The PDK used here is IHP SG13G2 with a modified .lib file: the timing, capacitance and power values were changed, while the .lef, .gds and wire RC files are unchanged. All results below are for the modified .lib, and differ from what the original PDK gives.

## config.mk

```make
export PLATFORM = ihp-sg13g2
export DESIGN_NAME = freq_meter
export DESIGN_NICKNAME = d
export VERILOG_FILES = /design/src/rtl/freq_meter.sv
export SDC_FILE = /design/constraint.sdc
export NUM_CORES = 2
export LEC_CHECK = 0
export ABC_AREA = 1
export BUFFER_PORTS_ARGS = -buffer_cell sg13g2_buf_2
export CAP_MARGIN = 20
export CORE_ASPECT_RATIO = 0.75
export CORE_MARGIN = 25
export CORE_UTILIZATION = 65
export DETAILED_ROUTE_END_ITERATION = 10
export HOLD_SLACK_MARGIN = 0.15
export LIB_FILES = /design/modified/sg13g2_stdcell_typ_1p20V_25C.lib
export PLACE_DENSITY_LB_ADDON = 0.08
export SETUP_SLACK_MARGIN = 0.05
export SYNTH_ARGS = -nofsm -noshare
export SYNTH_HDL_FRONTEND = slang
export SYNTH_SLANG_ARGS = --single-unit
```

## constraint.sdc

```tcl
create_clock -name clk_50M -period 5.93 [get_ports clk_50M]
set_clock_uncertainty 0.15 [all_clocks]
set_input_delay 1.186 -clock clk_50M [delete_from_list [all_inputs] [get_ports clk_50M]]
set_output_delay 1.186 -clock clk_50M [all_outputs]
set_load 0.03 [all_outputs]
```

## src/rtl/freq_meter.sv

```systemverilog
// Reciprocal frequency meter: counts whole input periods over a >= GATE_CYCLES gate,
// then serially divides rises*CLK_HZ by gate length to report Hz, last period and no-signal.
module freq_meter #(
  parameter int unsigned CLK_HZ      = 50_000_000,
  parameter int unsigned GATE_CYCLES = 50_000_000,
  parameter int unsigned TIMEOUT_CYC = 100_000_000
) (
  input  logic        clk_50M,
  input  logic        rst,
  input  logic        sig_in,
  input  logic        start,
  input  logic        cont,
  output logic        busy,
  output logic        valid,
  output logic [31:0] freq_hz,
  output logic [31:0] period_clks,
  output logic        no_sig
);

  localparam logic [31:0] GATE_L = 32'(GATE_CYCLES);
  localparam logic [31:0] TMO_L  = 32'(TIMEOUT_CYC);
  localparam logic [63:0] CLK_L  = 64'(CLK_HZ);

  typedef enum logic [2:0] {S_IDLE, S_ARM, S_GATE, S_DIV, S_DONE} state_t;

  state_t      state_q;
  logic        s1_q, s2_q, s3_q;
  logic [31:0] tmr_q, m_q, p_q, n_q, plast_q, mf_q, rem_q;
  logic [63:0] num_q;
  logic [5:0]  cnt_q;
  logic        busy_q, valid_q, nosig_q;
  logic [31:0] freq_q, per_q;

  logic        rise;
  logic [31:0] m_inc_d, p_inc_d;
  logic [63:0] numer_d;
  logic [32:0] trial_d, diff_d;
  logic        qbit_d;
  logic [31:0] rem_d;
  logic [63:0] num_d;

  always_comb begin
    rise    = s2_q & ~s3_q;
    m_inc_d = m_q + 32'd1;
    p_inc_d = p_q + 32'd1;
    numer_d = 64'(n_q + 32'd1) * CLK_L;
    // Remainder stays below the divisor, so the 33-bit trial minus the divisor
    // never exceeds 32 bits and its MSB is a clean borrow flag.
    trial_d = {rem_q, num_q[63]};
    diff_d  = trial_d - {1'b0, mf_q};
    qbit_d  = ~diff_d[32];
    rem_d   = qbit_d ? diff_d[31:0] : trial_d[31:0];
    num_d   = {num_q[62:0], qbit_d};
  end

  always_ff @(posedge clk_50M or negedge rst) begin
    if (!rst) begin
      state_q <= S_IDLE;
      s1_q    <= 1'b0;
      s2_q    <= 1'b0;
      s3_q    <= 1'b0;
      tmr_q   <= '0;
      m_q     <= '0;
      p_q     <= '0;
      n_q     <= '0;
      plast_q <= '0;
      mf_q    <= '0;
      rem_q   <= '0;
      num_q   <= '0;
      cnt_q   <= '0;
      busy_q  <= 1'b0;
      valid_q <= 1'b0;
      nosig_q <= 1'b0;
      freq_q  <= '0;
      per_q   <= '0;
    end else begin
      s1_q    <= sig_in;
      s2_q    <= s1_q;
      s3_q    <= s2_q;
      valid_q <= 1'b0;
      unique case (state_q)
        S_IDLE: begin
          if (start | cont) begin
            state_q <= S_ARM;
            tmr_q   <= '0;
            busy_q  <= 1'b1;
          end
        end
        S_ARM: begin
          tmr_q <= tmr_q + 32'd1;
          if (rise) begin
            state_q <= S_GATE;
            m_q     <= '0;
            n_q     <= '0;
            p_q     <= '0;
          end else if (tmr_q == TMO_L - 32'd1) begin
            state_q <= S_DONE;
            valid_q <= 1'b1;
            nosig_q <= 1'b1;
            freq_q  <= '0;
            per_q   <= '0;
          end
        end
        S_GATE: begin
          m_q <= m_inc_d;
          p_q <= p_inc_d;
          if (rise) begin
            n_q     <= n_q + 32'd1;
            plast_q <= p_inc_d;
            p_q     <= '0;
            if (m_inc_d >= GATE_L) begin
              state_q <= S_DIV;
              mf_q    <= m_inc_d;
              num_q   <= numer_d;
              rem_q   <= '0;
              cnt_q   <= '0;
            end
          end else if (m_inc_d == TMO_L) begin
            state_q <= S_DONE;
            valid_q <= 1'b1;
            nosig_q <= 1'b1;
            freq_q  <= '0;
            per_q   <= '0;
          end
        end
        S_DIV: begin
          num_q <= num_d;
          rem_q <= rem_d;
          cnt_q <= cnt_q + 6'd1;
          if (cnt_q == 6'd63) begin
            state_q <= S_DONE;
            valid_q <= 1'b1;
            nosig_q <= 1'b0;
            freq_q  <= (num_d[63:32] != 32'd0) ? 32'hFFFF_FFFF : num_d[31:0];
            per_q   <= plast_q;
          end
        end
        S_DONE: begin
          if (cont) begin
            state_q <= S_ARM;
            tmr_q   <= '0;
          end else begin
            state_q <= S_IDLE;
            busy_q  <= 1'b0;
          end
        end
        default: state_q <= S_IDLE;
      endcase
    end
  end

  assign busy        = busy_q;
  assign valid       = valid_q;
  assign freq_hz     = freq_q;
  assign period_clks = per_q;
  assign no_sig      = nosig_q;

endmodule

```

## ihp-sg13g2_excerpts/config.mk

```make
# Excerpt of ihp-sg13g2/config.mk
# The design's config.mk overrides what is set with ?=.
export DONT_USE_CELLS += \
sg13g2_lgcp_1 \
sg13g2_sighold \
sg13g2_slgcp_1 \
sg13g2_dfrbp_2
export MIN_ROUTING_LAYER    ?= Metal2
export MAX_ROUTING_LAYER    ?= Metal5
```

## ihp-sg13g2_excerpts/tech.lef

```lef
# Excerpt of ihp-sg13g2/lef/sg13g2_tech.lef
LAYER Metal1
  TYPE ROUTING ;
  DIRECTION HORIZONTAL ;
  PITCH 0.42 ;
  WIDTH 0.16 ;
END Metal1
LAYER Metal2
  TYPE ROUTING ;
  DIRECTION VERTICAL ;
  PITCH 0.48 ;
  WIDTH 0.20 ;
END Metal2
LAYER Metal3
  TYPE ROUTING ;
  DIRECTION HORIZONTAL ;
  PITCH 0.42 ;
  WIDTH 0.20 ;
END Metal3
LAYER Metal4
  TYPE ROUTING ;
  DIRECTION VERTICAL ;
  PITCH 0.48 ;
  WIDTH 0.20 ;
END Metal4
LAYER Metal5
  TYPE ROUTING ;
  DIRECTION HORIZONTAL ;
  PITCH 0.42 ;
  WIDTH 0.20 ;
END Metal5
# Excerpt of ihp-sg13g2/lef/sg13g2_stdcell.lef
SITE CoreSite
  CLASS CORE ;
  SIZE 0.48 BY 3.78 ;
END CoreSite
```

## ihp-sg13g2_excerpts/setRC.tcl

```tcl
# Excerpt of ihp-sg13g2/setRC.tcl
# Resistance in kohm and capacitance in pF, per um of wire. Final timing uses extracted values instead.
set_layer_rc -layer Metal2 -resistance 2.53519E-03 -capacitance 1.69121E-04
set_layer_rc -layer Metal3 -resistance 1.54329E-03 -capacitance 1.82832E-04
set_layer_rc -layer Metal4 -resistance 6.31424E-04 -capacitance 1.66454E-04
set_layer_rc -layer Metal5 -resistance 6.84051E-04 -capacitance 8.57431E-05
set_wire_rc -signal -resistance 2.07259E-03 -capacitance 1.73072E-04
set_wire_rc -clock -resistance 2.48603E-03 -capacitance 1.44812E-04
```

## ihp-sg13g2_excerpts/modified/cells.lib

```liberty
/* modified .lib: these are not the original PDK's values */
/* Excerpt of the modified library that the flow read. It holds, for a selection of cell families,
   the type with the most total area after synthesis. It also covers part of the worst setup path
   after synthesis. Some of that path's arcs have their delay table, with only the index points near
   the path's slews and loads. Further tables are examples, with their first few index points only.
   Other cells, attributes and tables are omitted. */
/* /design/modified/sg13g2_stdcell_typ_1p20V_25C.lib (modified) */
library (sg13g2_stdcell_typ_1p20V_25C) {
  delay_model : table_lookup;
  capacitive_load_unit (1,pf);
  leakage_power_unit : "1pW";
  time_unit : "1ns";
  voltage_unit : "1V";
  input_threshold_pct_fall : 50;
  input_threshold_pct_rise : 50;
  nom_voltage : 1.2;
  output_threshold_pct_fall : 50;
  output_threshold_pct_rise : 50;
  slew_lower_threshold_pct_fall : 20;
  slew_lower_threshold_pct_rise : 20;
  slew_upper_threshold_pct_fall : 80;
  slew_upper_threshold_pct_rise : 80;
  power_lut_template (POWER_7x7ds1) {
    variable_1 : input_transition_time;
    variable_2 : total_output_net_capacitance;
  }
  lu_table_template (TIMING_DELAY_7x7ds1) {
    variable_1 : input_net_transition;
    variable_2 : total_output_net_capacitance;
  }
  power_lut_template (passive_POWER_7x1ds1) {
    variable_1 : input_transition_time;
  }
  cell (sg13g2_a21oi_1) {
    area : 9.072;
    cell_leakage_power : 152.254;
    pin (Y) {
      direction : "output";
      function : "!((A1*A2)+B1)";
      timing () {
        related_pin : "A1";
        timing_sense : negative_unate;
        timing_type : combinational;
        cell_rise (TIMING_DELAY_7x7ds1) {
          index_1 ("0.0186, 0.0966");
          index_2 ("0.001, 0.0234");
          values ( \
            "0.0623906, 0.237675", \
            "0.0966216, 0.280845" \
          );
        }
      }
    }
    pin (A1) {
      direction : "input";
      capacitance : 0.00247141;
      rise_capacitance : 0.00244845;
      fall_capacitance : 0.00249437;
    }
    pin (A2) {
      direction : "input";
      capacitance : 0.00250058;
      rise_capacitance : 0.00253857;
      fall_capacitance : 0.00246259;
    }
    pin (B1) {
      direction : "input";
      capacitance : 0.0023602;
      rise_capacitance : 0.00241802;
      fall_capacitance : 0.00230239;
    }
  }
  cell (sg13g2_and2_1) {
    area : 9.072;
    cell_leakage_power : 228.433;
    pin (X) {
      direction : "output";
      function : "(A*B)";
      timing () {
        related_pin : "A";
        timing_sense : positive_unate;
        timing_type : combinational;
        cell_rise (TIMING_DELAY_7x7ds1) {
          index_1 ("0.0186, 0.0966");
          index_2 ("0.001, 0.0234, 0.039");
          values ( \
            "0.0590048, 0.120223, 0.159119", \
            "0.0876536, 0.149738, 0.188566" \
          );
        }
      }
    }
    pin (A) {
      direction : "input";
      capacitance : 0.00231373;
      rise_capacitance : 0.00231538;
      fall_capacitance : 0.00231207;
    }
    pin (B) {
      direction : "input";
      capacitance : 0.00230787;
      rise_capacitance : 0.00235644;
      fall_capacitance : 0.00225929;
    }
  }
  cell (sg13g2_buf_4) {
    area : 14.5152;
    pin (X) {
      direction : "output";
      function : "A";
      timing () {
        related_pin : "A";
        timing_sense : positive_unate;
        timing_type : combinational;
        cell_fall (TIMING_DELAY_7x7ds1) {
          index_1 ("0.0186, 0.0966");
          index_2 ("0.001, 0.0936");
          values ( \
            "0.051829, 0.105116", \
            "0.0828714, 0.136996" \
          );
        }
      }
    }
    pin (A) {
      direction : "input";
      capacitance : 0.00348002;
      rise_capacitance : 0.00362765;
      fall_capacitance : 0.0033324;
    }
  }
  cell (sg13g2_buf_8) {
    area : 23.5872;
    cell_leakage_power : 948.985;
    pin (X) {
      direction : "output";
      function : "A";
    }
    pin (A) {
      direction : "input";
      capacitance : 0.00805183;
      rise_capacitance : 0.00818632;
      fall_capacitance : 0.00791736;
    }
  }
  cell (sg13g2_dfrbpq_1) {
    area : 48.9888;
    cell_leakage_power : 1521.34;
    pin (Q) {
      direction : "output";
      function : "IQ";
      timing () {
        related_pin : "CLK";
        timing_sense : non_unate;
        timing_type : rising_edge;
        cell_rise (TIMING_DELAY_7x7ds1) {
          index_1 ("0.0186, 0.0966, 0.174");
          index_2 ("0.001, 0.0234");
          values ( \
            "0.162564, 0.230418", \
            "0.201638, 0.27009", \
            "0.228334, 0.29666" \
          );
        }
      }
    }
    pin (CLK) {
      direction : "input";
      capacitance : 0.00268659;
      rise_capacitance : 0.00288027;
      fall_capacitance : 0.00246063;
      internal_power () {
        rise_power (passive_POWER_7x1ds1) {
          index_1 ("0.0186, 0.0966");
          values ( \
            "0.00729089, 0.00703593" \
          );
        }
      }
    }
    pin (D) {
      direction : "input";
      capacitance : 0.00137703;
      rise_capacitance : 0.00136724;
      fall_capacitance : 0.00138683;
    }
    pin (RESET_B) {
      direction : "input";
      capacitance : 0.00493406;
      rise_capacitance : 0.00494369;
      fall_capacitance : 0.00492603;
    }
    ff (IQ,IQN) {
      clear : "RESET_B'";
      clocked_on : "CLK";
      next_state : "D";
    }
  }
  cell (sg13g2_inv_1) {
    area : 5.4432;
    cell_leakage_power : 93.8748;
    pin (Y) {
      direction : "output";
      function : "!(A)";
      timing () {
        related_pin : "A";
        timing_sense : negative_unate;
        timing_type : combinational;
        cell_rise (TIMING_DELAY_7x7ds1) {
          index_1 ("0.0186, 0.0966");
          index_2 ("0.001, 0.0234, 0.039");
          values ( \
            "0.0217986, 0.0899907, 0.135825", \
            "0.0422234, 0.135022, 0.182683" \
          );
        }
      }
    }
    pin (A) {
      direction : "input";
      capacitance : 0.0028101;
      rise_capacitance : 0.00286082;
      fall_capacitance : 0.0027594;
    }
  }
  cell (sg13g2_mux2_1) {
    area : 18.144;
    cell_leakage_power : 344.875;
    pin (X) {
      direction : "output";
      function : "(!S*A0)+(S*A1)";
      timing () {
        related_pin : "A0";
        timing_sense : positive_unate;
        timing_type : combinational;
        cell_rise (TIMING_DELAY_7x7ds1) {
          index_1 ("0.0186, 0.0966");
          index_2 ("0.001, 0.0234");
          values ( \
            "0.111978, 0.212073", \
            "0.162314, 0.262881" \
          );
        }
      }
    }
    pin (A0) {
      direction : "input";
      capacitance : 0.0020298;
      rise_capacitance : 0.0020608;
      fall_capacitance : 0.0019988;
    }
    pin (A1) {
      direction : "input";
      capacitance : 0.00210577;
      rise_capacitance : 0.00213664;
      fall_capacitance : 0.00207489;
    }
    pin (S) {
      direction : "input";
      capacitance : 0.00368673;
      rise_capacitance : 0.00372051;
      fall_capacitance : 0.00365294;
    }
  }
  cell (sg13g2_nand2_1) {
    area : 7.2576;
    cell_leakage_power : 212.051;
    pin (Y) {
      direction : "output";
      function : "!(A*B)";
    }
    pin (A) {
      direction : "input";
      capacitance : 0.00253962;
      rise_capacitance : 0.00257632;
      fall_capacitance : 0.00250291;
    }
    pin (B) {
      direction : "input";
      capacitance : 0.00262075;
      rise_capacitance : 0.00272451;
      fall_capacitance : 0.00251698;
    }
  }
  cell (sg13g2_nand3_1) {
    area : 9.072;
    pin (Y) {
      direction : "output";
      function : "!(A*B*C)";
      timing () {
        related_pin : "A";
        timing_sense : negative_unate;
        timing_type : combinational;
        cell_fall (TIMING_DELAY_7x7ds1) {
          index_1 ("0.0186, 0.0966, 0.174, 0.3294");
          index_2 ("0.001, 0.0234");
          values ( \
            "0.050519, 0.207279", \
            "0.0798337, 0.249643", \
            "0.0984782, 0.290178", \
            "0.124368, 0.357888" \
          );
        }
      }
    }
    pin (A) {
      direction : "input";
      capacitance : 0.0025342;
      rise_capacitance : 0.00256585;
      fall_capacitance : 0.00250254;
    }
    pin (B) {
      direction : "input";
      capacitance : 0.00264835;
      rise_capacitance : 0.00274112;
      fall_capacitance : 0.00255558;
    }
    pin (C) {
      direction : "input";
      capacitance : 0.00262167;
      rise_capacitance : 0.00272822;
      fall_capacitance : 0.00251512;
    }
  }
  cell (sg13g2_nor2_1) {
    area : 7.2576;
    cell_leakage_power : 234.674;
    pin (Y) {
      direction : "output";
      function : "!(A+B)";
      internal_power () {
        related_pin : "B";
        rise_power (POWER_7x7ds1) {
          index_1 ("0.0186, 0.0966, 0.174");
          index_2 ("0.001, 0.0234, 0.039");
          values ( \
            "0.00141704, 0.00168208, 0.00168367", \
            "0.00136412, 0.0015214, 0.00154393", \
            "0.00146187, 0.00150737, 0.00151945" \
          );
        }
      }
    }
    pin (A) {
      direction : "input";
      capacitance : 0.00249336;
      rise_capacitance : 0.00246999;
      fall_capacitance : 0.00251673;
    }
    pin (B) {
      direction : "input";
      capacitance : 0.00239363;
      rise_capacitance : 0.00245407;
      fall_capacitance : 0.00233318;
    }
  }
  cell (sg13g2_nor2_2) {
    area : 10.8864;
    pin (Y) {
      direction : "output";
      function : "!(A+B)";
      timing () {
        related_pin : "B";
        timing_sense : negative_unate;
        timing_type : combinational;
        cell_rise (TIMING_DELAY_7x7ds1) {
          index_1 ("0.0186, 0.0966");
          index_2 ("0.001, 0.0234");
          values ( \
            "0.0282654, 0.0903787", \
            "0.0469423, 0.12125" \
          );
        }
      }
    }
    pin (A) {
      direction : "input";
      capacitance : 0.00475872;
      rise_capacitance : 0.00472123;
      fall_capacitance : 0.00479621;
    }
    pin (B) {
      direction : "input";
      capacitance : 0.00459554;
      rise_capacitance : 0.00471592;
      fall_capacitance : 0.00447516;
    }
  }
  cell (sg13g2_o21ai_1) {
    area : 9.072;
    cell_leakage_power : 306.469;
    pin (Y) {
      direction : "output";
      function : "!((A1+A2)*B1)";
      timing () {
        related_pin : "A1";
        timing_sense : negative_unate;
        timing_type : combinational;
        cell_rise (TIMING_DELAY_7x7ds1) {
          index_1 ("0.0186, 0.0966");
          index_2 ("0.001, 0.0234, 0.039");
          values ( \
            "0.0868939, 0.290715, 0.430279", \
            "0.123953, 0.332842, 0.472774" \
          );
        }
      }
    }
    pin (A1) {
      direction : "input";
      capacitance : 0.00259609;
      rise_capacitance : 0.00266742;
      fall_capacitance : 0.00252477;
    }
    pin (A2) {
      direction : "input";
      capacitance : 0.00257226;
      rise_capacitance : 0.00271621;
      fall_capacitance : 0.00242832;
    }
    pin (B1) {
      direction : "input";
      capacitance : 0.00247142;
      rise_capacitance : 0.00254071;
      fall_capacitance : 0.00240212;
    }
  }
  cell (sg13g2_or2_1) {
    area : 9.072;
    cell_leakage_power : 301.025;
    pin (X) {
      direction : "output";
      function : "(A+B)";
      timing () {
        related_pin : "A";
        timing_sense : positive_unate;
        timing_type : combinational;
        cell_rise (TIMING_DELAY_7x7ds1) {
          index_1 ("0.0186, 0.0966");
          index_2 ("0.001, 0.0234, 0.039");
          values ( \
            "0.0496027, 0.10766, 0.145881", \
            "0.0823068, 0.140825, 0.179092" \
          );
        }
      }
    }
    pin (A) {
      direction : "input";
      capacitance : 0.00180219;
      rise_capacitance : 0.00179529;
      fall_capacitance : 0.00180908;
    }
    pin (B) {
      direction : "input";
      capacitance : 0.0016769;
      rise_capacitance : 0.00171474;
      fall_capacitance : 0.00163905;
    }
  }
  cell (sg13g2_xnor2_1) {
    area : 14.5152;
    cell_leakage_power : 442.121;
    pin (Y) {
      direction : "output";
      function : "!(A^B)";
      timing () {
        related_pin : "A";
        timing_sense : non_unate;
        timing_type : combinational;
        cell_rise (TIMING_DELAY_7x7ds1) {
          index_1 ("0.0186, 0.0966, 0.174");
          index_2 ("0.001, 0.0234, 0.039");
          values ( \
            "0.0440608, 0.150996, 0.223841", \
            "0.0663696, 0.177052, 0.250192", \
            "0.0802282, 0.199557, 0.273329" \
          );
        }
      }
      internal_power () {
        related_pin : "B";
        rise_power (POWER_7x7ds1) {
          index_1 ("0.0186, 0.0966");
          index_2 ("0.001, 0.0234");
          values ( \
            "0.00715919, 0.00712944", \
            "0.00685572, 0.00699761" \
          );
        }
      }
    }
    pin (A) {
      direction : "input";
      capacitance : 0.00539692;
      rise_capacitance : 0.00542878;
      fall_capacitance : 0.00536506;
    }
    pin (B) {
      direction : "input";
      capacitance : 0.00488478;
      rise_capacitance : 0.00490523;
      fall_capacitance : 0.00486433;
    }
  }
}
```

(results with the modified .lib)
## The excerpt's cells in the synthesized netlist

Instances and area:

| library cell | number | area of all instances (um2) |
|---|---|---|
| dfrbpq_1 | 367 | 17,978.9 |
| xnor2_1 | 597 | 8,665.6 |
| nor2_1 | 639 | 4,637.6 |
| nand2_1 | 591 | 4,289.2 |
| inv_1 | 548 | 2,982.9 |
| o21ai_1 | 218 | 1,977.7 |
| a21oi_1 | 173 | 1,569.5 |
| buf_8 | 32 | 754.8 |
| nand3_1 | 79 | 716.7 |
| and2_1 | 77 | 698.5 |
| nor2_2 | 61 | 664.1 |
| buf_4 | 40 | 580.6 |
| mux2_1 | 32 | 580.6 |
| or2_1 | 9 | 81.6 |
| other types (25) | 1,040 | 11,727.1 |
| all cells | 4,503 | 57,905.4 |

## Worst setup path after synthesis, arc by arc

No wires, ideal clock.

| launch | value |
|---|---|
| path kind | flip-flop to flip-flop |
| launch clock arrival | 0.0000 ns |

Arcs:

| library cell | timing arc | edges | slew at the input (ns) | load (pF) | arc delay (ns) |
|---|---|---|---|---|---|
| dfrbpq_1 | CLK->Q | rise->rise | 0.0000 | 0.0163 | 0.1995 |
| buf_16 | A->X | rise->rise | 0.0789 | 0.0208 | 0.0739 |
| nand2_2 | B->Y | rise->fall | 0.0183 | 0.0090 | 0.0586 |
| nor4_2 | D->Y | fall->rise | 0.0458 | 0.0100 | 0.1142 |
| nand3_1 | A->Y | rise->fall | 0.1334 | 0.0033 | 0.1074 |
| buf_4 | A->X | fall->fall | 0.0825 | 0.0090 | 0.0820 |
| nor4_2 | D->Y | fall->rise | 0.0203 | 0.0098 | 0.1056 |
| nand3_1 | A->Y | rise->fall | 0.1311 | 0.0033 | 0.1068 |
| buf_4 | A->X | fall->fall | 0.0821 | 0.0137 | 0.0845 |
| nor4_2 | D->Y | fall->rise | 0.0230 | 0.0100 | 0.1078 |
| nand3_1 | A->Y | rise->fall | 0.1329 | 0.0033 | 0.1073 |
| buf_4 | A->X | fall->fall | 0.0824 | 0.0185 | 0.0875 |
| [... 25 more ...] | -- | -- | -- | -- | -- |
| nor2_2 | B->Y | fall->rise | 0.0479 | 0.0097 | 0.0611 |
| nor2b_2 | A->Y | rise->fall | 0.0566 | 0.0023 | 0.0286 |
| nor2b_1 | A->Y | fall->rise | 0.0199 | 0.0097 | 0.0794 |
| nor2b_2 | A->Y | rise->fall | 0.0888 | 0.0045 | 0.0396 |
| nor2b_2 | A->Y | fall->rise | 0.0255 | 0.0097 | 0.0533 |
| nor2b_2 | A->Y | rise->fall | 0.0534 | 0.0023 | 0.0279 |
| nor2b_1 | A->Y | fall->rise | 0.0199 | 0.0048 | 0.0529 |
| nor2b_2 | A->Y | rise->fall | 0.0537 | 0.0068 | 0.0340 |
| nor3_1 | C->Y | fall->rise | 0.0261 | 0.0048 | 0.0831 |
| nor2b_2 | A->Y | rise->fall | 0.0919 | 0.0025 | 0.0372 |
| nand2_1 | A->Y | fall->rise | 0.0232 | 0.0050 | 0.0410 |
| nand2_2 | A->Y | rise->fall | 0.0385 | 0.0014 | 0.0391 |

| end of the path | value |
|---|---|
| arrival time | 3.8904 ns |
| required time | 5.6530 ns |
| path slack | 1.7626 ns |

(results with the modified .lib)
==> impl_metrics.env <==
export IMPL_cp_num_buf_inv=2
export IMPL_maxCapViolCount=0
export IMPL_grt_ovfl_total=0
export IMPL_clockBufferDepth=3
export IMPL_slowest_stage="nand3_1"
export IMPL_routed_wl_mm=105
export IMPL_cpPeakStageDelay_ps=280
export IMPL_grt_pass1_wl_mm=167
export IMPL_critical_path_depth=39
export IMPL_cp_max_fo=6
export IMPL_antenna_found_initial=0
export IMPL_taps=0
export IMPL_die_w_um=395
export IMPL_whs_ps=164
export IMPL_hold_path_depth=2
export IMPL_gp_congestion=0.513
export IMPL_clk_latency_ps=230
export IMPL_numClockSinks=367
export IMPL_max_slew_margin_pct=80.8
export IMPL_crit_top_cell="xnor2_1"
export IMPL_drv_fanout=0
export IMPL_die_area_mm2=0.122
export IMPL_hold_class="reg -> reg"
export IMPL_hpwl_mm=86.7
export IMPL_arrival_ps=5180
export IMPL_drive_gt1_share_pct=6.58
export IMPL_wl_per_cell_um=22.6
export IMPL_numCtsBuffers=55
export IMPL_hold_viol_final=0
export IMPL_dr_pass1_iters=4
export IMPL_peakVddDrop_v=0.00303
export IMPL_drtAntennaViolNets=0
export IMPL_setup_tns_ps=0
export IMPL_cp_required_ps=5880
export IMPL_coreArea_mm2=0.0872
export IMPL_syn_to_final_growth_pct=3.42
export IMPL_cts_htree_levels=3
export IMPL_critPathCaptureType="register"
export IMPL_cts_resized=0
export IMPL_yosys_warnings=1
export IMPL_cpLargestDelayFamily="simple AND/OR/NAND/NOR gates"
export IMPL_drc=0
export IMPL_clk_pin_slew_worst_paths_ps=20
export IMPL_fin_util_pct=68.7
export IMPL_rsz0062_at_grt="false"
export IMPL_layout_min_cycle_time_ps=5220
export IMPL_fin_crit_sh_pct=88.1
export IMPL_ioPinCount=72
export IMPL_vias_per_cell=5.78
export IMPL_avgSynthCellArea_um2=12.9
export IMPL_maxSlewViolCount=0
export IMPL_reg2regPathDepth=39
export IMPL_grt_max_degree=9
export IMPL_yosysSeqAreaShare_pct=31.0
export IMPL_track_usage_pct=11.2
export IMPL_fmax_ghz=0.191
export IMPL_synth_cell_types=39
export IMPL_drtIter0Drc=1273
export IMPL_antennaDiodeCount=0
export IMPL_via_count=26800
export IMPL_rows=67
export IMPL_port_buffer_count=71
export IMPL_synthCells=4503
export IMPL_placed_cell_area_mm2=0.0572
export IMPL_nNetsFinal=4636
export IMPL_ys_ff_latch=367
export IMPL_status="complete, no violations"
export IMPL_tritoncts="built"
export IMPL_cp_start_kind="register"
export IMPL_setup_viol=0
export IMPL_power_leakage_nw=3810
export IMPL_power_density_mw_per_mm2=103
export IMPL_grt_pass1_vias=27400
export IMPL_path_class="reg -> reg"
export IMPL_cts_root_buffer="buf_16"
export IMPL_die_h_um=308
export IMPL_syn_nets=4508
export IMPL_start_util_pct=66.4
export IMPL_postLayoutCellArea_mm2=0.0599
export IMPL_syn_area_mm2=0.0579
export IMPL_worst_pin_slew_ps=481
cell type report:
| cell class | count | area (µm²) |
|---|---|---|
| inverters | 589 | 3320 |
| repair buffers | 271 | 2120 |
| flip-flops and latches | 367 | 18000 |
| clock inverters | 1 | 5.44 |
| fillers | 4436 | 27300 |
| multi-input cells | 3347 | 33900 |
| clock buffers | 57 | 2590 |
cell usage after synthesis:
cell / instances / area, µm²
a21o_1: 43 / 546
a21oi_1: 173 / 1570
a21oi_2: 6 / 87.1
a221oi_1: 9 / 131
a22oi_1: 126 / 1370
and2_1: 77 / 699
and3_1: 3 / 38.1
and4_1: 1 / 14.5
buf_1: 90 / 653
buf_16: 11 / 499
buf_2: 27 / 245
buf_4: 40 / 581
buf_8: 32 / 755
dfrbpq_1: 367 / 18000
inv_1: 548 / 2980
inv_2: 31 / 225
inv_4: 9 / 98.0
inv_8: 1 / 18.1
mux2_1: 32 / 581
nand2_1: 591 / 4290
nand2_2: 26 / 283
nand2b_1: 42 / 381
nand2b_2: 1 / 14.5
nand3_1: 79 / 717
nand3b_1: 2 / 25.4
nand4_1: 10 / 109
nor2_1: 639 / 4640
nor2_2: 61 / 664
nor2b_1: 228 / 2070
nor2b_2: 27 / 343
nor3_1: 75 / 680
nor3_2: 8 / 131
nor4_1: 24 / 261
nor4_2: 4 / 87.1
o21ai_1: 218 / 1980
or2_1: 9 / 81.6
or2_2: 1 / 10.9
xnor2_1: 597 / 8670
xor2_1: 235 / 3410
registers in the layout, indices dropped and copies added (netlist names):
signal       flops
freq_hz         32
cnt_q            6
period_clks     32
p_q             32
mf_q            32
s1_q             1
tmr_q           32
plast_q         32
s2_q             1
num_q           64
state_q          3
busy             1
s3_q             1
no_sig           1
rem_q           32
n_q             32
m_q             32
valid            1
cells by family after synthesis:
family	count (synthesis)	synth area share (%)
mux	32	1.00
simple gates	1908	26.8
compound gates	575	9.81
buf+inv	789	10.5
xor+xnor	832	20.9
flops	367	31.0
metrics by stage:
step	cells	setup WS (ps)	power, mW
global placement	4567	806	4.65
detailed placement	4567	583	4.69
global route	4632	72.5	6.58
finish	4632	706	6.17
floorplan	4503	1760	4.16
CTS	4627	592	6.18
where the power goes:
part           total, mW  switching [mW]  internal (mW)
logic               2.09            1.43          0.658
registers           2.61           0.119           2.49
clock network       1.47           0.707          0.756
total               6.17            2.26           3.90
worst reg2reg max path, delay by kind of cell (launching register included):
kind / cells / stage delay (ps)
buffers and inverters: 2 / 180
xor gates and xnor gates: 10 / 1100
DFF: 1 / 240
and+or+nand+nor: 27 / 3410
layout by cell type, fill, tap and decap left out, types with 43 or more instances in the layout:
master | netlist | final
buf_1 | 90 | 196
nor2_1 | 639 | 639
a21o_1 | 43 | 43
dfrbpq_1 | 367 | 367
o21ai_1 | 218 | 218
a21oi_1 | 173 | 173
xnor2_1 | 597 | 597
a22oi_1 | 126 | 126
nor3_1 | 75 | 75
inv_1 | 548 | 549
nand3_1 | 79 | 79
buf_2 | 27 | 72
nor2b_1 | 228 | 228
nand2_1 | 591 | 591
buf_16 | 11 | 57
nor2_2 | 61 | 61
xor2_1 | 235 | 235
and2_1 | 77 | 77
per-layer routing:
| metal | up-vias | wire, µm | track usage (%) |
|---|---|---|---|
| Metal5 | - | 188 | 0.0729 |
| Metal4 | 5 | 2810 | 0.160 |
| Metal3 | 483 | 50800 | 20.0 |
| Metal2 | 11800 | 51000 | 24.9 |
| Metal1 | 14500 | - | - |
worst paths after layout:
kind	start	end	slack, ps
max in group asynchronous	rst	freq_hz[11]	3290
max	n_q[2]	num_q[56]	710
min in group asynchronous	rst	num_q[55]	1040
min reg2reg	tmr_q[31]	tmr_q[31]	160
max reg2reg	n_q[2]	num_q[56]	710
min	tmr_q[31]	tmr_q[31]	160
timing repair:
action | in CTS | in global routing
hold endpoints to repair | 2 | 0
setup endpoints to repair | 0 | 9
hold buffers | 2 | 0
setup buffers | 0 | 5
Power figures use the tool's default switching activity.
